File: config.mk
export PLATFORM = ihp-sg13g2
export DESIGN_NAME = dmem_access_ctrl
export DESIGN_NICKNAME = d
export VERILOG_FILES = /design/src/rtl/dmem_access_ctrl.sv
export SDC_FILE = /design/constraint.sdc
export NUM_CORES = 1
export LEC_CHECK = 0
export BUFFER_PORTS_ARGS = -buffer_cell sg13g2_buf_1
export CORE_MARGIN = 22
export CORE_UTILIZATION = 60
export CTS_CLUSTER_SIZE = 7
export DETAILED_ROUTE_END_ITERATION = 7
export PLACE_DENSITY = 0.94
export SLEW_MARGIN = 20
export SYNTH_ARGS = -nofsm -noshare
export SYNTH_HDL_FRONTEND = slang
export SYNTH_SLANG_ARGS = --single-unit
File: constraint.sdc
create_clock -name clk -period 2.6 [get_ports clk]
set_input_delay 0.39 -clock clk [delete_from_list [all_inputs] [get_ports clk]]
set_output_delay 0.39 -clock clk [all_outputs]
set_load 0.005 [all_outputs]
File: src/rtl/dmem_access_ctrl.sv
// Memory-stage load/store sequencer: drives a word-wide req/gnt/rvalid data port,
// splits accesses that straddle a word into two beats and extends load data.
module dmem_access_ctrl #(
    parameter int ADDR_W         = 32,
    parameter bit ALLOW_MISALIGN = 1'b1
) (
    input  logic              clk,
    input  logic              rst,
    input  logic              req_valid,
    input  logic              wr_en,
    input  logic              rd_en,
    input  logic [1:0]        mem_size,
    input  logic              sz_ex,
    input  logic [ADDR_W-1:0] addr,
    input  logic [31:0]       wdata,
    output logic              stall,
    output logic              done,
    output logic [31:0]       rdata,
    output logic              err,
    output logic              m_req,
    output logic              m_we,
    output logic [ADDR_W-1:0] m_addr,
    output logic [3:0]        m_be,
    output logic [31:0]       m_wdata,
    input  logic              m_gnt,
    input  logic              m_rvalid,
    input  logic [31:0]       m_rdata
);

    typedef enum logic [2:0] {
        IDLE,
        REQ0,
        WAIT0,
        REQ1,
        WAIT1,
        DONE,
        ERR
    } state_t;

    state_t state, state_nx;

    logic [ADDR_W-1:0] addr_q;
    logic [31:0]       wdata_q;
    logic [1:0]        size_q;
    logic              sz_ex_q;
    logic              we_q;
    logic [31:0]       beat0_q;
    logic [31:0]       beat1_q;

    logic              active;
    logic              size_bad;
    logic              misaligned;
    logic              start;
    logic              reject;

    logic [3:0]        lane_mask;
    logic [7:0]        be_span;
    logic [63:0]       wd_span;
    logic              split;
    logic [ADDR_W-1:0] base_addr;
    logic [ADDR_W-1:0] next_addr;
    logic [31:0]       merged;
    logic [31:0]       load_ext;

    assign active     = req_valid & (wr_en | rd_en);
    assign size_bad   = (mem_size == 2'b11);
    assign misaligned = ((mem_size == 2'b01) & addr[0]) |
                        ((mem_size == 2'b10) & (addr[1:0] != 2'b00));
    assign start      = active & ~size_bad & ((ALLOW_MISALIGN != 1'b0) | ~misaligned);
    assign reject     = active & (size_bad | ((ALLOW_MISALIGN == 1'b0) & misaligned));

    always_comb begin
        lane_mask = 4'b1111;
        case (size_q)
            2'b00:   lane_mask = 4'b0001;
            2'b01:   lane_mask = 4'b0011;
            default: lane_mask = 4'b1111;
        endcase
    end

    // Lanes/data spanning two words: low half is beat0, high half is beat1.
    assign be_span   = {4'b0000, lane_mask} << addr_q[1:0];
    assign wd_span   = {32'h0, wdata_q} << {addr_q[1:0], 3'b000};
    assign split     = |be_span[7:4];
    assign base_addr = {addr_q[ADDR_W-1:2], 2'b00};
    assign next_addr = base_addr + ADDR_W'(4);

    assign merged = 32'({beat1_q, beat0_q} >> {addr_q[1:0], 3'b000});

    always_comb begin
        load_ext = merged;
        case (size_q)
            2'b00:   load_ext = {{24{sz_ex_q & merged[7]}}, merged[7:0]};
            2'b01:   load_ext = {{16{sz_ex_q & merged[15]}}, merged[15:0]};
            default: load_ext = merged;
        endcase
    end

    always_ff @(posedge clk) begin
        if (rst) begin
            state   <= IDLE;
            addr_q  <= '0;
            wdata_q <= '0;
            size_q  <= '0;
            sz_ex_q <= 1'b0;
            we_q    <= 1'b0;
            beat0_q <= '0;
            beat1_q <= '0;
        end else begin
            state <= state_nx;
            if (state == IDLE && start) begin
                addr_q  <= addr;
                wdata_q <= wdata;
                size_q  <= mem_size;
                sz_ex_q <= sz_ex;
                we_q    <= wr_en;
                beat0_q <= '0;
                beat1_q <= '0;
            end
            if (state == WAIT0 && m_rvalid) begin
                beat0_q <= m_rdata;
            end
            if (state == WAIT1 && m_rvalid) begin
                beat1_q <= m_rdata;
            end
        end
    end

    // Bus fields are driven only while requesting so the port idles at zero.
    always_comb begin
        state_nx = state;
        stall    = 1'b0;
        done     = 1'b0;
        err      = 1'b0;
        m_req    = 1'b0;
        m_we     = 1'b0;
        m_addr   = '0;
        m_be     = '0;
        m_wdata  = '0;
        rdata    = '0;
        case (state)
            IDLE: begin
                if (start) begin
                    stall    = 1'b1;
                    state_nx = REQ0;
                end else if (reject) begin
                    state_nx = ERR;
                end
            end
            REQ0: begin
                stall   = 1'b1;
                m_req   = 1'b1;
                m_we    = we_q;
                m_addr  = base_addr;
                m_be    = be_span[3:0];
                m_wdata = wd_span[31:0];
                if (m_gnt) begin
                    if (!we_q) begin
                        state_nx = WAIT0;
                    end else if (split) begin
                        state_nx = REQ1;
                    end else begin
                        state_nx = DONE;
                    end
                end
            end
            WAIT0: begin
                stall = 1'b1;
                if (m_rvalid) begin
                    state_nx = split ? REQ1 : DONE;
                end
            end
            REQ1: begin
                stall   = 1'b1;
                m_req   = 1'b1;
                m_we    = we_q;
                m_addr  = next_addr;
                m_be    = be_span[7:4];
                m_wdata = wd_span[63:32];
                if (m_gnt) begin
                    state_nx = we_q ? DONE : WAIT1;
                end
            end
            WAIT1: begin
                stall = 1'b1;
                if (m_rvalid) begin
                    state_nx = DONE;
                end
            end
            DONE: begin
                done     = 1'b1;
                rdata    = we_q ? 32'h0 : load_ext;
                state_nx = IDLE;
            end
            ERR: begin
                err      = 1'b1;
                state_nx = IDLE;
            end
            default: state_nx = IDLE;
        endcase
    end

endmodule

==> results.txt, run 1 <==
Vias in the first global route: 8419
Worst path required time: 2.21 ns
Failing checks: fanout limit
Max-fanout violation count: 1
CTS Hold Bufs: 0
Sequential area share after synthesis: 0.415
Setup Fix Bufs, Post-CTS: 0
Max cap viols: 0
Pwr Total: 7.06 mW
Metal3 WL post-DR: 16.4 mm
Root Driver: buf_8
Clock buffer depth: 3
Unique masters post-synth: 31
Uppermost layer routed: Metal5
CTS buffer count: 49
Post-CTS Resized: 0
CP dominant cell by count: buf_1
Routed Antenna Nets: 0
Clk slew on worst S/H paths: 0.02 ns
N_taps: 0
# IOs: 211
Post-Route Setup TNS: 0 ns
Critical-path cell list: buf_1 -> buf_1 -> buf_1 -> mux4_1 -> nand2_1 -> a21oi_1 -> buf_1
Core Footprint: 0.0245 sq mm
RSZ-0062 raised after global routing: false
Register bit total from synthesis: 127
Initial Util: 0.612
Clk pwr share: 0.363
Metal2 wire length: 20.0 mm
Leakage: 454 nW
Sequential group share of total power: 0.445
Synth warnings: 1
Area grow syn2layout: 27.0%
IO buf count: 208
Gate Count Post-Synth: 1014
Number of buffers and inverters on the critical path: 4
Drc violations: 0
Metal4 WL: 3.02 mm
Share of cells above drive strength 1: 0.0373
Crit Path Class: flip-flop to output pin
Vias per cell: 6.14
H-tree depth: 5
Clock sinks: 127
Top Family by Delay on Critical Path: buffers and inverters
WL final: 39.5 mm
Worst Tran Pin Value: 0.445 ns
Wirelength per Cell: 27.8 um
Minimum clock period: 2.30 ns
Slowest stage delay, CP: 0.31 ns
Critical path startpoint category: flip-flop
Combinational fraction of design power: 0.192
Pin count of the biggest net entering global routing: 17
Final HPWL DP: 30.6 mm
# diodes: 0
Initial DRC count: 849
Die width: 202 um
GRT Util Overall: 0.127
Die Y: 202 um
HP Class: input port to flip-flop
Mean Syn Cell Area: 14.8 sq um
Internal: 5.35 mW
Maximum vdd drop: 12.8 mV
GPL Wtd Cong: 0.587
Vias post-DR: 8723
Setup-failing EPs final: 0
Period utilisation layout: 0.886
Max-slew violations: 0
Initial antenna violation count: 0
Final Hold Vio Count: 0
CP Max Fanout: 8
Crit. End Element: output pin
Net Switching: 1.71 mW
Slew HR: 0.823
First-pass GRT wire length: 60.0 mm
Grt total ovfl: 0
Std cell rows: 41
Sw frac: 0.242
Drt first pass iters: 4
Pwr dens: 371 mW/mm^2
Critical-path top delay cell: mux4_1
Worst-Skew Late Latency: 0.37 ns
Die area: 0.0408 sq mm
Mapped Area: 0.0150 sq mm
Critical path arrival: 1.91 ns
Fmax: 0.434 GHz
Status: finished with violations
Nets: 1528
CTS tree: done
Clk_skew: 0.00618 ns
## layout make-up
class | instances | area [sq um]
Clock buffer | 49 | 1500
Clock inverter | 1 | 5.44
Fill cell | 1046 | 5450
Inverter | 13 | 72.6
Multi-Input combinational cell | 772 | 7890
Sequential cell | 127 | 6220
Tie cell | 129 | 936
Timing Repair Buffer | 330 | 2400
## registers in the layout (all words and copies together) (netlist names)
register / count
addr_q: 32
beat0_q: 32
beat1_q: 24
size_q: 2
state: 3
sz_ex_q: 1
wdata_q: 32
we_q: 1
## worst reg2reg max path: stages (launching register included)
cell and delay, ns:
dfrbpq_1 0.22, buf_1 0.19, or2_1 0.15, nor2_1 0.06, nand2_1 0.16, buf_1 0.18, buf_1 0.19, buf_1 0.21
nand3_1 0.16, a21oi_1 0.15
## metrics by stage
step                hold slack [ns]  utilization  setup WS (ns)  instance area, sq um  cells
floorplan                     0.282            -           1.01                 15900   1141
global placement              0.293        0.716          0.778                 17500   1371
detailed placement            0.305        0.716          0.721                 17500   1371
CTS                           0.167        0.777          0.307                 19000   1421
global route                  0.166        0.777          0.171                 19000   1421
finish                        0.188        0.777          0.297                 19000   1421
## metal layers
| metal | vias to the layer above | global-route usage |
|---|---|---|
| Metal3 | 487 | 0.185 |
| Metal5 | - | 0 |
| Metal1 | 4302 | - |
| Metal4 | 6 | 0.00935 |
| Metal2 | 3928 | 0.330 |
## power by group through the flow
| stage | Clock [mW] | Sequential, mW | Combinational (mW) |
|---|---|---|---|
| final | 2.56 | 3.14 | 1.36 |
| after global placement | 0 | 3.13 | 1.27 |
| after CTS | 2.57 | 3.13 | 1.33 |
| after detailed placement | 0 | 3.15 | 1.31 |
| after global routing | 2.65 | 3.16 | 1.48 |
| after floorplan | 0 | 3.08 | 0.991 |
## layout by cell type (no fill, tap or decap), drive strengths merged
cell / count
a221oi: 2
o21ai: 33
nand3: 85
nand2: 241
a21oi: 173
or2: 2
xnor2: 8
dfrbpq: 127
and3: 3
nand2b: 13
mux2: 34
nor4: 4
nand3b: 1
mux4: 29
nand4: 13
and2: 15
nor3: 6
buf: 379
xor2: 22
nor2b: 11
inv: 14
tielo: 2
tiehi: 127
nor2: 59
a22oi: 18
## cell usage after synthesis
cell      count  share of area
a21oi_1     173           0.10
a221oi_1      2         0.0019
a22oi_1      18          0.013
and2_1       15         0.0091
and3_1        3         0.0025
buf_1        86          0.042
buf_2        11         0.0067
buf_4         1        0.00097
buf_8         2         0.0031
dfrbpq_1    127           0.42
inv_1        12         0.0044
inv_2         1        0.00048
mux2_1       34          0.041
mux4_1       29          0.074
nand2_1     241           0.12
nand2b_1     13         0.0079
nand3_1      85          0.051
nand3b_1      1        0.00085
nand4_1      13         0.0094
nor2_1       59          0.029
nor2b_1      11         0.0067
nor3_1        5         0.0030
nor3_2        1         0.0011
nor4_1        2         0.0015
nor4_2        2         0.0029
o21ai_1      33          0.020
or2_1         2         0.0012
tiehi         1        0.00048
tielo         1        0.00048
xnor2_1       8         0.0077
xor2_1       22          0.021
## logic make-up after synthesis
| kind of cell | Yosys count | synth area share |
|---|---|---|
| AND/OR/NAND/NOR | 453 | 0.243 |
| buffers and inverters | 113 | 0.0573 |
| AO/OA/AOI/OAI | 226 | 0.140 |
| XOR/XNOR | 30 | 0.0291 |
| other | 2 | 0.000969 |
| multiplexers | 63 | 0.115 |
| flip-flops | 127 | 0.415 |
## path summary, 6_finish.rpt
| path | from | end | slack, ns | cells after the start |
|---|---|---|---|---|
| worst max-delay path | addr_q[1] | rdata[27] | 0.30 | 7 |
| worst min-delay path | addr[19] | addr_q[19] | 0.19 | 3 |
| worst max register to register | state[1] | beat0_q[4] | 0.80 | 9 |
| worst min register to register | beat0_q[5] | beat0_q[5] | 0.31 | 2 |
Note: power is estimated with default switching activity, not from simulation.
==> run 2, diff against run 1 <==
CORE_MARGIN = 17   (was 22)
==> results.txt, run 2 (synthesis gave the netlist of run 1 again) <==
Status: finished with violations
Failing checks: fanout limit
Setup Fix Bufs, Post-CTS: 0 (unchanged)
Max-slew violations: 0 (unchanged)
Period utilisation layout: 0.908 (+0.0227)
# IOs: 211 (unchanged)
Final HPWL DP: 29.4 mm (-4.0%)
Core Footprint: 0.0244 sq mm (-0.30%)
# diodes: 0 (unchanged)
Die width: 192 um (-4.9%)
Post-Route Setup TNS: 0 ns (unchanged)
Metal3 WL post-DR: 16.1 mm (-2.4%)
CP Max Fanout: 8 (unchanged)
Slew HR: 0.819 (-0.00411)
Share of cells above drive strength 1: 0.0395 (+0.00217)
Crit. End Element: output pin
Vias in the first global route: 8622 (+2.4%)
Maximum vdd drop: 11.5 mV (-10%)
Placed cell count: 1369 (-0.15%)
Crit Path Class: flip-flop to output pin
Pin count of the biggest net entering global routing: 17 (unchanged)
Non-Filler Instances: 1419 (-0.14%)
CTS buffer count: 49 (unchanged)
Max cap viols: 0 (unchanged)
Die area: 0.0369 sq mm (-9.7%)
Final Hold Vio Count: 0 (unchanged)
Clk_skew: 0.00674 ns (+0.000553 ns)
Routed Antenna Nets: 0 (unchanged)
Uppermost layer routed: Metal5
CTS Hold Bufs: 0 (unchanged)
Grt total ovfl: 0 (unchanged)
Clock sinks: 127 (unchanged)
Root Driver: buf_8
Pwr dens: 371 mW/mm^2 (about the same)
H-tree depth: 5 (unchanged)
Worst Tran Pin Value: 0.455 ns (+0.0103 ns)
Max-fanout violation count: 1 (unchanged)
Metal2 wire length: 18.8 mm (-5.8%)
CP dominant cell by count: buf_1
Number of buffers and inverters on the critical path: 4 (unchanged)
Fmax: 0.423 GHz (-2.5%)
Critical path startpoint category: flip-flop
WL final: 38.0 mm (-3.7%)
Critical-path cell list: nand4_1 -> buf_1 -> nor4_2 -> buf_1 -> buf_1 -> nand3_1 -> xor2_1 -> nor2_1 -> buf_1
Minimum clock period: 2.36 ns (+0.0589 ns)
Setup-failing EPs final: 0 (unchanged)
Initial antenna violation count: 0 (unchanged)
HP Class: input port to flip-flop
Commonest non-fill, non-tap cells in the layout: buf_1 (325), nand2_1 (241), a21oi_1 (173), dfrbpq_1 (127), tiehi (127)
Vias post-DR: 8816 (+1.1%)
Slowest stage delay, CP: 0.36 ns (+0.05 ns)
Drc violations: 0 (unchanged)
Die Y: 192 um (-4.9%)
CTS tree: done
Wirelength per Cell: 26.8 um (-3.6%)
Top Family by Delay on Critical Path: simple AND/OR/NAND/NOR gates
Clock buffer depth: 3 (unchanged)
Leakage: 448 nW (-1.3%)
Metal4 WL: 2.94 mm (-2.7%)
IO buf count: 208 (unchanged)
Std cell rows: 41 (unchanged)
Vias per cell: 6.21 (+1.2%)
Worst path required time: 2.21 ns (about the same)
Initial Util: 0.614 (+0.00187)
First-pass GRT wire length: 58.0 mm (-3.4%)
Nets: 1526 (-0.13%)
Initial DRC count: 786 (-7.4%)
Most common cell after layout, fill and taps aside: buf_1
N_taps: 0 (unchanged)
GPL Wtd Cong: 0.536 (-8.7%)
Critical-path top delay cell: nor4_2
Critical path arrival: 1.97 ns (+0.06 ns)
Drt first pass iters: 5 (+1)
Pwr Total: 7.05 mW (about the same)
Clk slew on worst S/H paths: 0.02 ns (about the same)
RSZ-0062 raised after global routing: false
Post-CTS Resized: 0 (unchanged)
Worst-Skew Late Latency: 0.37 ns (about the same)
Area grow syn2layout: 26.9% (about the same)
Largest regs: addr_q (32), beat0_q (32), wdata_q (32)
GRT Util Overall: 0.135 (+0.00793)
[run 2: changes by cell type in the layout (fill, tap and decap cells not counted), sizes merged]
cell  change
buf       -2
[run 2: final timing paths]
check / startpoint / end / slack, ns / cells after the start
setup / recovery: state[1] / m_addr[17] / 0.24 / 9
hold / removal: addr[20] / addr_q[20] / 0.19 / 3
setup reg to reg: state[1] / beat0_q[20] / 0.78 / 10
hold reg to reg: beat0_q[7] / beat0_q[7] / 0.31 / 2
[run 2: tightest hold or removal path, cell delays in order]
cell and delay [ns]:
buf_1 0.05, nand2_1 0.03, a21oi_1 0.05
[run 2: final cells by class]
cell class / instances / area (sq um)
Timing Repair Buffer: 328 / 2390
Inverter: 13 / 72.6
Clock buffer: 49 / 1500
Multi-Input combinational cell: 772 / 7890
Tie cell: 129 / 936
Sequential cell: 127 / 6220
Clock inverter: 1 / 5.44
Fill cell: 1020 / 5380
[run 2: stage by stage]
step           setup WS [ns]  hold WS, ns  utilization  cell area [sq um]
2_1_floorplan           1.01        0.282            -              15900
3_3_place_gp           0.689        0.293        0.718              17500
3_5_place_dp           0.633        0.301        0.718              17500
4_1_cts                0.236        0.171        0.779              19000
5_1_grt               0.0815        0.164        0.779              19000
6_report               0.239        0.187        0.779              19000
[run 2: where the power goes]
group	switching [mW]	internal (mW)
Clock	0.739	1.82
Combinational	0.801	0.550
Sequential	0.168	2.97
[run 2: per-layer routing]
| metal | vias up | track usage |
|---|---|---|
| Metal1 | 4304 | - |
| Metal2 | 4030 | 0.342 |
| Metal3 | 458 | 0.201 |
| Metal4 | 24 | 0.0103 |
| Metal5 | - | 0.00144 |
